**src/rtl/pwm_drive_responder.sv**
```systemverilog
// pwm_drive_responder: receiving end of the motor PWM request interface.
// Drives the H-bridge PWM and direction pins and acknowledges every
// applied ratio with a one-clock pwm_done pulse. New ratios are taken
// only at period boundaries, so a pulse is never cut short.
// Optional build macro DEADTIME_EN adds a BRAKE state that holds the
// output low for DEADTIME_PERIODS whole periods on a direction reversal.
module pwm_drive_responder #(
  parameter int PRESCALE         = 8,  // clocks per PWM tick minus 1 (0..255)
  parameter int DEADTIME_PERIODS = 2   // brake length in periods (>= 1)
) (
  input  logic       clock,
  input  logic       reset_n,
  input  logic       pwm_enable,
  input  logic       pwm_update,
  input  logic [7:0] pwm_ratio,
  input  logic       pwm_direction,
  output logic       pwm_done,
  output logic       pwm_out,
  output logic       dir_out,
  output logic [7:0] applied_ratio
);

  localparam logic [7:0] PRESCALE_C  = 8'(PRESCALE);
  localparam logic [7:0] PERIOD_LAST = 8'd254;  // 255 ticks per period

`ifdef DEADTIME_EN
  localparam logic [7:0] DEAD_LAST = 8'(DEADTIME_PERIODS - 1);

  typedef enum logic [1:0] {IDLE, RUN, BRAKE} state_t;
`else
  typedef enum logic [1:0] {IDLE, RUN} state_t;
`endif

  state_t     state_reg, state_next;
  logic [7:0] presc_reg, presc_next;
  logic [7:0] period_reg, period_next;
  logic [7:0] applied_reg, applied_next;
  logic       dir_reg, dir_next;
  logic       done_reg, done_next;
  logic       pwm_reg, pwm_next;
`ifdef DEADTIME_EN
  logic [7:0] dead_reg, dead_next;
`endif

  logic       tick;
  logic       boundary;
  logic [7:0] presc_adv;
  logic [7:0] period_adv;

  // Free-running prescaler and period counter advance values.
  always_comb begin
    tick       = (presc_reg == PRESCALE_C);
    boundary   = tick && (period_reg == PERIOD_LAST);
    presc_adv  = tick ? 8'd0 : presc_reg + 8'd1;
    period_adv = period_reg;
    if (tick) begin
      period_adv = (period_reg == PERIOD_LAST) ? 8'd0 : period_reg + 8'd1;
    end
  end

  // Next-state and next-output logic; disable overrides everything last.
  always_comb begin
    state_next   = state_reg;
    presc_next   = presc_reg;
    period_next  = period_reg;
    applied_next = applied_reg;
    dir_next     = dir_reg;
    done_next    = 1'b0;
    pwm_next     = (state_reg == RUN) && (period_reg < applied_reg);
`ifdef DEADTIME_EN
    dead_next    = dead_reg;
`endif

    case (state_reg)
      IDLE: begin
        presc_next   = 8'd0;
        period_next  = 8'd0;
        applied_next = 8'd0;
        if (pwm_update) begin
          // First load after enable applies direction at once, no brake.
          state_next   = RUN;
          applied_next = pwm_ratio;
          dir_next     = pwm_direction;
          done_next    = 1'b1;
        end
      end

      RUN: begin
        presc_next  = presc_adv;
        period_next = period_adv;
        if (boundary && pwm_update) begin
`ifdef DEADTIME_EN
          if (pwm_direction != dir_reg) begin
            // Reversal: coast with the output low before flipping the bridge.
            state_next   = BRAKE;
            applied_next = 8'd0;
            dead_next    = 8'd0;
          end else begin
            applied_next = pwm_ratio;
            done_next    = 1'b1;
          end
`else
          applied_next = pwm_ratio;
          dir_next     = pwm_direction;
          done_next    = 1'b1;
`endif
        end
      end

`ifdef DEADTIME_EN
      BRAKE: begin
        presc_next   = presc_adv;
        period_next  = period_adv;
        applied_next = 8'd0;
        if (boundary) begin
          if (dead_reg == DEAD_LAST) begin
            // Brake over: take whatever is requested right now.
            state_next   = RUN;
            applied_next = pwm_ratio;
            dir_next     = pwm_direction;
            done_next    = 1'b1;
            dead_next    = 8'd0;
          end else begin
            dead_next = dead_reg + 8'd1;
          end
        end
      end
`endif

      default: begin
        state_next = IDLE;
      end
    endcase

    if (!pwm_enable) begin
      state_next   = IDLE;
      presc_next   = 8'd0;
      period_next  = 8'd0;
      applied_next = 8'd0;
      dir_next     = dir_reg;
      done_next    = 1'b0;
      pwm_next     = 1'b0;
`ifdef DEADTIME_EN
      dead_next    = 8'd0;
`endif
    end
  end

  // State and registered output update.
  always_ff @(posedge clock or negedge reset_n) begin
    if (!reset_n) begin
      state_reg   <= IDLE;
      presc_reg   <= 8'd0;
      period_reg  <= 8'd0;
      applied_reg <= 8'd0;
      dir_reg     <= 1'b0;
      done_reg    <= 1'b0;
      pwm_reg     <= 1'b0;
`ifdef DEADTIME_EN
      dead_reg    <= 8'd0;
`endif
    end else begin
      state_reg   <= state_next;
      presc_reg   <= presc_next;
      period_reg  <= period_next;
      applied_reg <= applied_next;
      dir_reg     <= dir_next;
      done_reg    <= done_next;
      pwm_reg     <= pwm_next;
`ifdef DEADTIME_EN
      dead_reg    <= dead_next;
`endif
    end
  end

  assign pwm_done      = done_reg;
  assign pwm_out       = pwm_reg;
  assign dir_out       = dir_reg;
  assign applied_ratio = applied_reg;

endmodule
```
**config.mk**
```make
export PLATFORM = ihp-sg13g2
export DESIGN_NAME = pwm_drive_responder
export DESIGN_NICKNAME = d
export VERILOG_FILES = /design/src/rtl/pwm_drive_responder.sv
export SDC_FILE = /design/constraint.sdc
export NUM_CORES = 1
export LEC_CHECK = 0
export BUFFER_PORTS_ARGS = -buffer_cell sg13g2_buf_2
export CAP_MARGIN = 20
export CORE_MARGIN = 24
export CORE_UTILIZATION = 25
export DETAILED_ROUTE_END_ITERATION = 10
export PLACE_DENSITY = 0.5
export SETUP_SLACK_MARGIN = 0.05
export SYNTH_ARGS = -nofsm -noshare
export SYNTH_HDL_FRONTEND = slang
export SYNTH_SLANG_ARGS = --single-unit
```
**constraint.sdc**
```tcl
create_clock -name clock -period 1.5 [get_ports clock]
set_input_delay 0.075 -clock clock [delete_from_list [all_inputs] [get_ports clock]]
set_output_delay 0.075 -clock clock [all_outputs]
set_load 0.1 [all_outputs]
```
# Word-level counts from Yosys, hierarchy flattened
# Index checks and enable logic that the tools add are counted.
[word_totals] reg_bits=29
[classes] reduce_logical=9 addsub=2 order_cmp=1 n_eq_ne=10 n_mux=22
[ops] cell="$mux W8" n=8
[ops] cell="$pmux W8 S2" n=3
[ops] cell="$add A8 B1 Y8 const B" n=2
[ops] cell="$eq A8 B4 Y1 const B" n=1
[ops] cell="$eq A8 B8 Y1 const B" n=1
[ops] cell="$lt A8 B8 Y1" n=1
[ops] cell="$mux W1" n=6
[ops] cell="$ne A3 B3 Y1 const B" n=2
[ops] cell="$reduce_and A2 Y1" n=3
[ops] cell="$mux W2" n=2
[ops] cell="$ne A2 B2 Y1 const B" n=2
[ops] cell="$pmux W1 S2" n=2
[ops] cell="$pmux W2 S2" n=1
[ops] cell="$reduce_and A4 Y1" n=1
[ops] cell="$logic_and A1 B1 Y1" n=3
[ops] cell="$ne A3 B1 Y1 const B" n=1
[ops] cell="$ne A3 B2 Y1 const B" n=1
[ops] cell="$eq A2 B1 Y1 const B" n=1
[ops] cell="$logic_not A2 Y1" n=1
[ops] cell="$ne A2 B1 Y1 const B" n=1
[ops] cell="$reduce_bool A2 Y1" n=1

# Longest topological paths before layout
# Gate-level depths: netlist of run 1.
[logic_depth] word_depth=6 depth_mapped=7 ltp_nobuf=5

# Least setup slack after synthesis of run 1
# Ideal clock, no wire load.
[synth_timing] path_kind="register to register" start="register presc_reg[4]" end="register applied_reg[7] (netlist: applied_ratio[7])" required_ns=1.374 setup_ns=0.126 path_stages_with_launch=8 t_arrival_ns=1.235 slack_ns=0.138 path_cell_list="dfrbpq_1 or4_1 or4_1 buf_4 or3_1 o21ai_1 buf_4 mux2_1"
[synth_via] elab_chain_len=5
[synth_rtl] element="from (decl)" line="35" rtl="logic [7:0] presc_reg, presc_next;"
[synth_rtl] element="from (signal assigned)" line="164" rtl="presc_reg <= presc_next;"
[synth_rtl] element="$eq A8 B4 Y1" line="52" rtl="tick = (presc_reg == PRESCALE_C);"
[synth_rtl] element="$logic_and A1 B1 Y1" line="53" rtl="boundary = tick && (period_reg == PERIOD_LAST);"
[synth_rtl] element="$logic_and A1 B1 Y1" line="91" rtl="if (boundary && pwm_update) begin"
[synth_rtl] element="$ne A3 B2 Y1 (no line)"
[synth_rtl] element="$reduce_and A2 Y1 (no line)"
[synth_rtl] element="to (signal assigned)" line="166" rtl="applied_reg <= applied_next;"
[synth_rtl] element="to (decl)" line="37" rtl="logic [7:0] applied_reg, applied_next;"
# Every way passes these cells.
# A chain may end at the register's enable or synchronous reset.

# Final worst setup path of run 1
[layout_timing] start="register presc_reg[5]" end="register applied_reg[7] (netlist: applied_ratio[7])"
# The elaborated chain is that of the path after synthesis.

==> results.yml, run 1 <==
status:
  status: "complete, no violations"
floorplan:
  core_area_um2: 9954
  taps: 0
  fp.dieH_um: 149.6
  dieArea_um2: 22380
  placementRows: 26
  io-pin-count: 24
  start_util_pct: 25.92
  die_width_um: 149.6
global_routing:
  grt_pass1_wl_mm: 7.408
  grt_pass1_vias: 1176
  grt-ovfl-total: 0
  grtUsageTotal_pct: 2.948
  grt_max_degree: 9
  antenna_found_initial: 0
drt:
  drtPass1Iterations: 4
  viasPerCell: 5.967
  wl_per_cell_um: 25.00
  totalWireLength_mm: 4.575
  drtIter0Drc: 29
  drc: 0
  ant_nets: 0
  num_vias: 1092
layout:
  num_antenna_cells: 0
  final_common_cell: "dfrbpq_1"
  drive_gt1_share_pct: 16.94
  seqCellArea_um2: 1374
  final_cell_mix: "27 x dfrbpq_1, 23 x buf_2, 13 x nor2_1"
  area_delta_synth_final_pct: 12.94
  fin_area_um2: 2914
  multi_input_area_um2: 1129
  fin_nets: 198
  nFillCells: 670
critical_path:
  crit_path_end_kind: "register"
  critPathArrivalTime_ns: 1.44
  critical_path_class: "register to register"
  worst-endpoint-required_ns: 1.58
  cp-start-kind: "register"
  crit_fanout: 8
yosys:
  synthMuxAreaShare_pct: 6.329
  synth_cells: 147
  synth-xor-area-share_pct: 6.189
  synth_compound_area_share_pct: 7.591
  syn_area_um2: 2580
  syn_nets: 160
  synth_seq_cells: 28
  synth_simple_gate_area_share_pct: 23.63
  synth_comb_area_leader: "simple AND/OR/NAND/NOR gates"
  synth_area_per_cell_um2: 17.55
  yosysSeqAreaShare_pct: 53.17
  yosys_warnings: 1
  ys_types: 24
clock_tree:
  hold_buffers: 0
  cts.clk_slew.worst_paths_ns: 0.05
  numCtsBuffers: 5
  htreeDepth: 2
  clkSinkCount: 28
  clk_latency_ns: 0.20
  clockRootBuffer: "buf_4"
  cts_tree: "built"
  clockBufferDepth: 2
place:
  dpl_cell_area_um2: 2820
  hpwl_mm: 3.498
  pre_cts_slack_ns: 0.09590
  gp_congestion: 0.4800
  portBuffers: 23
power_and_ir_drop:
  leakage_nw: 450.4
  p_int_mw: 1.209
  irDropWorstVdd_mv: 4.189
  p_total_mw: 1.493
  p_sw_uw: 283.2
  p_sw_share_pct: 18.97
  p_comb_share_pct: 11.1
  cellPowerDensity_nw_per_um2: 512.3
  share_seq_of_total_power_pct: 70.3
  p_clk_share_pct: 18.7
worst_hold_path:
  hp-class: "input pin to register"
sta:
  worstMarginPinSlew_ns: 0.4006
  worst_slack_ns: 0.1379
  min_period_over_period_pct: 90.81
  finalCriticalPeriod_ns: 1.362
  clock.fmax_mhz: 734.2
  drv_fanout: 0
  hold_viol_final: 0
  clock_skew_ns: 0.005064
  relSlewSlack_pct: 84.02
  setup-tns-final_ns: 0
  rsz0062_at_grt: "false"
  finalMaxSlewViolations: 0
  setup_viol: 0
  holdWs_ns: 0.06202
job:
  drv_cap: 0
-- synth_stat cells --
cell      count  area, um2
buf_1         1      7.258
nand4_1       4      43.55
a22oi_1       3      32.55
nand2_1      12      87.09
nor3_1        5      45.36
and2_1        9      81.65
dfrbpq_1     28       1372
nor2b_1       1      9.072
nor4_1        2      21.77
o21ai_1       8      72.58
inv_1         8      43.55
or3_1         4      50.80
mux2_1        9      163.3
nand3_1       5      45.36
or4_1         2      29.03
xor2_1        4      58.06
nand2b_1      7      63.50
nor2_1       13      94.35
and4_1        1      14.52
or2_2         1      10.89
a21oi_1      10      90.72
nand3b_1      1      12.70
buf_4         2      29.03
xnor2_1       7      101.6
-- worst paths after layout --
| path | startpoint | to | slack (ns) | depth (start not counted) |
|---|---|---|---|---|
| worst max-delay path | presc_reg[5]$_DFF_PN0_ | applied_ratio[7]$_DFFE_PN0P_ | 0.14 | 6 |
| worst min-delay path | pwm_enable | state_reg[0]$_DFFE_PN0P_ | 0.06 | 2 |
| worst max register to register | presc_reg[5]$_DFF_PN0_ | applied_ratio[7]$_DFFE_PN0P_ | 0.14 | 6 |
| worst min register to register | dir_out$_DFFE_PN0P_ | dir_out$_DFFE_PN0P_ | 0.32 | 1 |
| max in group asynchronous | reset_n | applied_ratio[6]$_DFFE_PN0P_ | 1.09 | 2 |
| min in group asynchronous | reset_n | applied_ratio[2]$_DFFE_PN0P_ | 0.11 | 1 |
-- metal layers --
layer / wire, um / vias to the layer above / GRT usage, %
Metal1: - / 600 / -
Metal5: 0 / - / 0
Metal4: 35 / 0 / 0
Metal2: 2391 / 485 / 6.765
Metal3: 2148 / 7 / 5.188
-- power by group through the flow --
stage          Combinational, mW  Clock (mW)  Sequential, mW
3_5_place_dp               0.168           0            1.06
4_1_cts                    0.168       0.289            1.05
2_1_floorplan             0.0436           0            1.14
6_report                   0.165       0.279            1.05
3_3_place_gp               0.168           0            1.06
5_1_grt                    0.177       0.313            1.05
-- worst max-delay path: stages, from the launching register on --
cell and delay [ns]:
dfrbpq_1 0.21, or4_1 0.24, or4_1 0.22, or3_1 0.16
o21ai_1 0.10, buf_4 0.15, mux2_1 0.17
-- final cells by class --
class                   instances  area share [%]
inverters                       8           1.494
repair buffers                 34           10.15
clock buffers                   5           2.491
flip-flops and latches         28           47.14
multi-input cells             108           38.73
-- stage by stage --
| stage | util [%] | instances |
|---|---|---|
| finish | 29.27 | 183 |
| detailed placement | 28.33 | 176 |
| global route | 29.27 | 183 |
| floorplan | - | 147 |
| CTS | 29.06 | 181 |
| global placement | 28.33 | 176 |
-- repair_timing --
action,in CTS,in global routing
setup endpoints to repair,0,8
setup buffers,0,2
gates resized for setup,0,2
-- logic make-up (layout without fill, tap and decap cells) --
family / count (synthesis) / in the layout
buffers and inverters: 11 / 47
multiplexers: 9 / 9
AND/OR/NAND/NOR: 67 / 67
AO/OA/AOI/OAI: 21 / 21
flip-flops: 28 / 28
XOR/XNOR: 11 / 11
No activity file was read; power rests on OpenSTA's default activity.
==> inputs of run 2 (changes only) <==
CELL_PAD_IN_SITES_DETAIL_PLACEMENT = 0   (was default)
CELL_PAD_IN_SITES_GLOBAL_PLACEMENT = 2   (was default)
PLACE_DENSITY = 0.65   (was 0.5)
==> results.yml, run 2 (synthesis results as in run 1) <==
sta:
  hold_viol_final: 0
  clock_skew_ns: 0.002020
  worst_slack_ns: 0.1339
  clock.fmax_mhz: 732.0
  worstMarginPinSlew_ns: 0.2794
  holdWs_ns: 0.06502
  relSlewSlack_pct: 88.86
  finalCriticalPeriod_ns: 1.366
  setup_viol: 0
  min_period_over_period_pct: 91.07
  finalMaxSlewViolations: 0
  drv_fanout: 0
  setup-tns-final_ns: 0
  rsz0062_at_grt: "false"
floorplan:
  taps: 0
  start_util_pct: 25.92
  dieArea_um2: 22380
  io-pin-count: 24
  core_area_um2: 9954
  placementRows: 26
  die_width_um: 149.6
  fp.dieH_um: 149.6
clock_tree:
  clockBufferDepth: 2
  numCtsBuffers: 5
  clk_latency_ns: 0.19
  hold_buffers: 0
  htreeDepth: 2
  cts_tree: "built"
  clkSinkCount: 28
  clockRootBuffer: "buf_4"
  cts.clk_slew.worst_paths_ns: 0.05
drt:
  ant_nets: 0
  wl_metal4_um: 0
  drtPass1Iterations: 4
  drtIter0Drc: 41
  num_vias: 1087
  wl_per_cell_um: 25.77
  wirelength_metal2_mm: 2.500
  dr_wl_metal3_mm: 2.240
  viasPerCell: 5.908
  drc: 0
  totalWireLength_mm: 4.741
place:
  gp_congestion: 0.5418
  dpl_cell_area_um2: 2834
  portBuffers: 23
  hpwl_mm: 3.870
  placedCellCount: 178
  pre_cts_slack_ns: 0.06282
layout:
  fin_area_um2: 2923
  area_delta_synth_final_pct: 13.29
  fin_nets: 199
  final_cell_mix: "26 x dfrbpq_1, 23 x buf_2, 13 x nor2_1"
  seqCellArea_um2: 1375
  fin_util_pct: 29.37
  multi_input_area_um2: 1129
  final_common_cell: "dfrbpq_1"
  nFillCells: 680
  num_antenna_cells: 0
  drive_gt1_share_pct: 17.39
  final_cells: 184
power_and_ir_drop:
  share_seq_of_total_power_pct: 70.8
  irDropWorstVdd_mv: 8.513
  p_comb_share_pct: 11.3
  leakage_nw: 448.6
  cellPowerDensity_nw_per_um2: 507.9
  p_int_mw: 1.210
  p_clk_share_pct: 18.0
  p_sw_uw: 273.9
  p_sw_share_pct: 18.45
  p_total_mw: 1.484
critical_path:
  crit_path_end_kind: "register"
  crit_fanout: 8
  critPathArrivalTime_ns: 1.45
  critical_path_class: "register to register"
  worst-endpoint-required_ns: 1.58
  cp-start-kind: "register"
worst_hold_path:
  hp-class: "input pin to register"
global_routing:
  grt_pass1_vias: 1170
  grt_pass1_wl_mm: 7.380
  antenna_found_initial: 0
  grt-ovfl-total: 0
  grtUsageTotal_pct: 3.089
  grt_max_degree: 9
status:
  status: "complete, no violations"
job:
  drv_cap: 0
## run 2: changes by cell type in the layout (fill, tap and decap cells not counted)
cell	change
buf_1	+1
dfrbpq_1	-1
dfrbpq_2	+1
## run 2: final timing paths
kind,from,endpoint,slack (ns),depth (start not counted)
setup / recovery,presc_reg[5]$_DFF_PN0_,applied_ratio[2]$_DFFE_PN0P_,0.13,6
setup reg to reg,presc_reg[5]$_DFF_PN0_,applied_ratio[2]$_DFFE_PN0P_,0.13,6
min in group asynchronous,reset_n,period_reg[0]$_DFFE_PN0P_,0.13,1
max in group asynchronous,reset_n,state_reg[0]$_DFFE_PN0P_,0.91,3
hold / removal,pwm_update,pwm_done$_DFF_PN0_,0.07,3
hold reg to reg,dir_out$_DFFE_PN0P_,dir_out$_DFFE_PN0P_,0.32,1
## run 2: worst max-delay path, stage by stage (launching register included)
cell and delay, ns:
dfrbpq_2 0.20, or4_1 0.23, or4_1 0.19, or3_1 0.19, o21ai_1 0.12, buf_4 0.16, mux2_1 0.17
## run 2: layout make-up
class                           count  share of cell area (%)
Clock buffer                        5                   2.483
Inverter                            8                   1.490
Sequential cell                    28                   47.05
Timing Repair Buffer               35                   10.37
Multi-Input combinational cell    108                   38.61
## run 2: metal layers
layer / global-route usage [%] / vias to the layer above / share of wire, %
Metal5: 0 / - / 0
Metal2: 7.284 / 486 / 53
Metal3: 5.284 / 0 / 47
Metal1: - / 601 / -
Metal4: 0 / 0 / 0
## run 2: what timing repair did
| item | 4_1_cts | 5_1_grt |
|---|---|---|
| pin swaps | 0 | 3 |
| setup endpoints to repair | 4 | 8 |
| setup buffers | 0 | 1 |
| gates resized for setup | 1 | 2 |
## run 2: power by group through the flow
stage,clock [mW],combinational (mW),sequential (mW)
after floorplan,0,0.0436,1.14
after global placement,0,0.169,1.06
after detailed placement,0,0.169,1.06
after CTS,0.280,0.170,1.05
after global routing,0.309,0.178,1.05
final,0.267,0.167,1.05
==> inputs of run 3 (changes only) <==
CORE_ASPECT_RATIO = 1.25   (was default)
==> results.yml, run 3 (synthesis results as in run 1) <==
power_and_ir_drop:
  p_clk_share_pct: 18.2
  p_sw_uw: 278.4
  p_total_mw: 1.489
  share_seq_of_total_power_pct: 70.5
  p_sw_share_pct: 18.70
  cellPowerDensity_nw_per_um2: 509.8
  leakage_nw: 444.1
  p_int_mw: 1.210
  irDropWorstVdd_mv: 4.252
  p_comb_share_pct: 11.3
sta:
  rsz0062_at_grt: "false"
  relSlewSlack_pct: 88.78
  holdWs_ns: 0.06169
  finalCriticalPeriod_ns: 1.355
  clock_skew_ns: 0.003003
  clock.fmax_mhz: 738.1
  finalMaxSlewViolations: 0
  hold_viol_final: 0
  drv_fanout: 0
  worstMarginPinSlew_ns: 0.2813
  setup-tns-final_ns: 0
  setup_viol: 0
  worst_slack_ns: 0.1452
  min_period_over_period_pct: 90.32
place:
  gp_congestion: 0.4768
  hpwl_mm: 3.959
  portBuffers: 23
  pre_cts_slack_ns: 0.08604
clock_tree:
  cts.clk_slew.worst_paths_ns: 0.05
  clk_latency_ns: 0.19
  clockRootBuffer: "buf_4"
  htreeDepth: 2
  cts_tree: "built"
  clkSinkCount: 28
  numCtsBuffers: 5
  hold_buffers: 0
  clockBufferDepth: 2
status:
  status: "complete, no violations"
floorplan:
  placementRows: 29
  start_util_pct: 25.94
  fp.dieH_um: 161.6
  io-pin-count: 24
  core_area_um2: 9945
  dieArea_um2: 22440
  die_width_um: 138.9
  taps: 0
job:
  drv_cap: 0
layout:
  final_cell_mix: "27 x dfrbpq_1, 23 x buf_2, 13 x nor2_1"
  fin_util_pct: 29.37
  drive_gt1_share_pct: 16.85
  num_antenna_cells: 0
  area_delta_synth_final_pct: 13.22
  nFillCells: 694
  fin_nets: 199
  final_common_cell: "dfrbpq_1"
critical_path:
  cp-start-kind: "register"
  r2r_slack_ns: 0.15
  worst-endpoint-required_ns: 1.58
  r2r_cells: 6
  r2r_end: "applied_ratio[5]$_DFFE_PN0P_"
  crit_path_end_kind: "register"
  critical-path-max-stage-delay_ns: 0.24
  crit_fanout: 8
  cp_common_cell: "or4_1"
  slowest_stage: "or4_1"
  cp_cell_sequence: "or4_1, or4_1, or3_1, o21ai_1, buf_4, mux2_1"
  r2r_start: "presc_reg[4]$_DFF_PN0_"
  critPathArrivalTime_ns: 1.43
  cp-startpoint: "presc_reg[4]$_DFF_PN0_"
  critical_path_class: "register to register"
drt:
  viasPerCell: 5.886
  drtPass1Iterations: 4
  ant_nets: 0
  num_vias: 1083
  drc: 0
  wl_per_cell_um: 26.02
  drtIter0Drc: 54
  totalWireLength_mm: 4.788
worst_hold_path:
  hold_start: "pwm_update"
  hold_depth: 3
  hp-class: "input pin to register"
  whs_endpoint: "pwm_done$_DFF_PN0_"
global_routing:
  grtUsagemetal3_pct: 4.771
  grt.metal4_usage_pct: 0
  grt_max_degree: 9
  antenna_found_initial: 0
  use_metal2_pct: 8.025
  grt-ovfl-total: 0
  grtUsageTotal_pct: 3.103
  grt_pass1_vias: 1182
  grt_pass1_wl_mm: 7.783
  grt.busiest_layer: "Metal2"
[run 3: cell count changes in the layout (fill, tap and decap cells not counted)]
| cell | change |
|---|---|
| dfrbpq_2 | -1 |
| dfrbpq_1 | +1 |
[run 3: power groups by stage]
stage | logic (mW) | clock network (mW) | registers (mW)
2_1_floorplan | 0.0436 | 0 | 1.14
3_3_place_gp | 0.169 | 0 | 1.06
3_5_place_dp | 0.170 | 0 | 1.06
4_1_cts | 0.171 | 0.287 | 1.05
5_1_grt | 0.180 | 0.309 | 1.05
6_report | 0.168 | 0.270 | 1.05
[run 3: critical path: cells and delay by family (launching register included)]
family	cells	cell delay (ns)
compound gates	1	0.10
flops	1	0.21
buf+inv	1	0.15
simple gates	3	0.60
mux	1	0.17
[run 3: area by class of cell]
class	instances	area (um2)	area share, %
multi-input combinational	108	1129	38.63
clock buffer	5	72.58	2.484
sequential	28	1374	47.02
timing repair buffer	35	303.0	10.37
inverter	8	43.55	1.491
[run 3: per-stage QoR]
step                      instances  cell area, um2
final                           184            2921
after global routing            184            2921
after floorplan                 147            2580
after CTS                       184            2919
after global placement          179            2847
after detailed placement        179            2847
[run 3: per-layer routing]
metal	share of wire [%]	routed length (um)
Metal2	56	2683
Metal3	43	2042
Metal4	1.3	62
Metal5	0	0
[run 3: worst max-delay path by stage]
stage	endpoint	slack [ns]	cells after the start
after floorplan	applied_ratio[7]$_DFFE_PN0P_	0.14	7
after global placement	applied_ratio[2]$_DFFE_PN0P_	0.09	6
after detailed placement	applied_ratio[5]$_DFFE_PN0P_	0.09	6
after CTS	applied_ratio[5]$_DFFE_PN0P_	0.07	6
after global routing	applied_ratio[2]$_DFFE_PN0P_	0.07	6
final	applied_ratio[5]$_DFFE_PN0P_	0.15	6
[run 3: timing repair]
item / in CTS / in global routing
resized for setup: 0 / 1
endpoints found under the setup margin: 0 / 8
setup buffers: 0 / 0
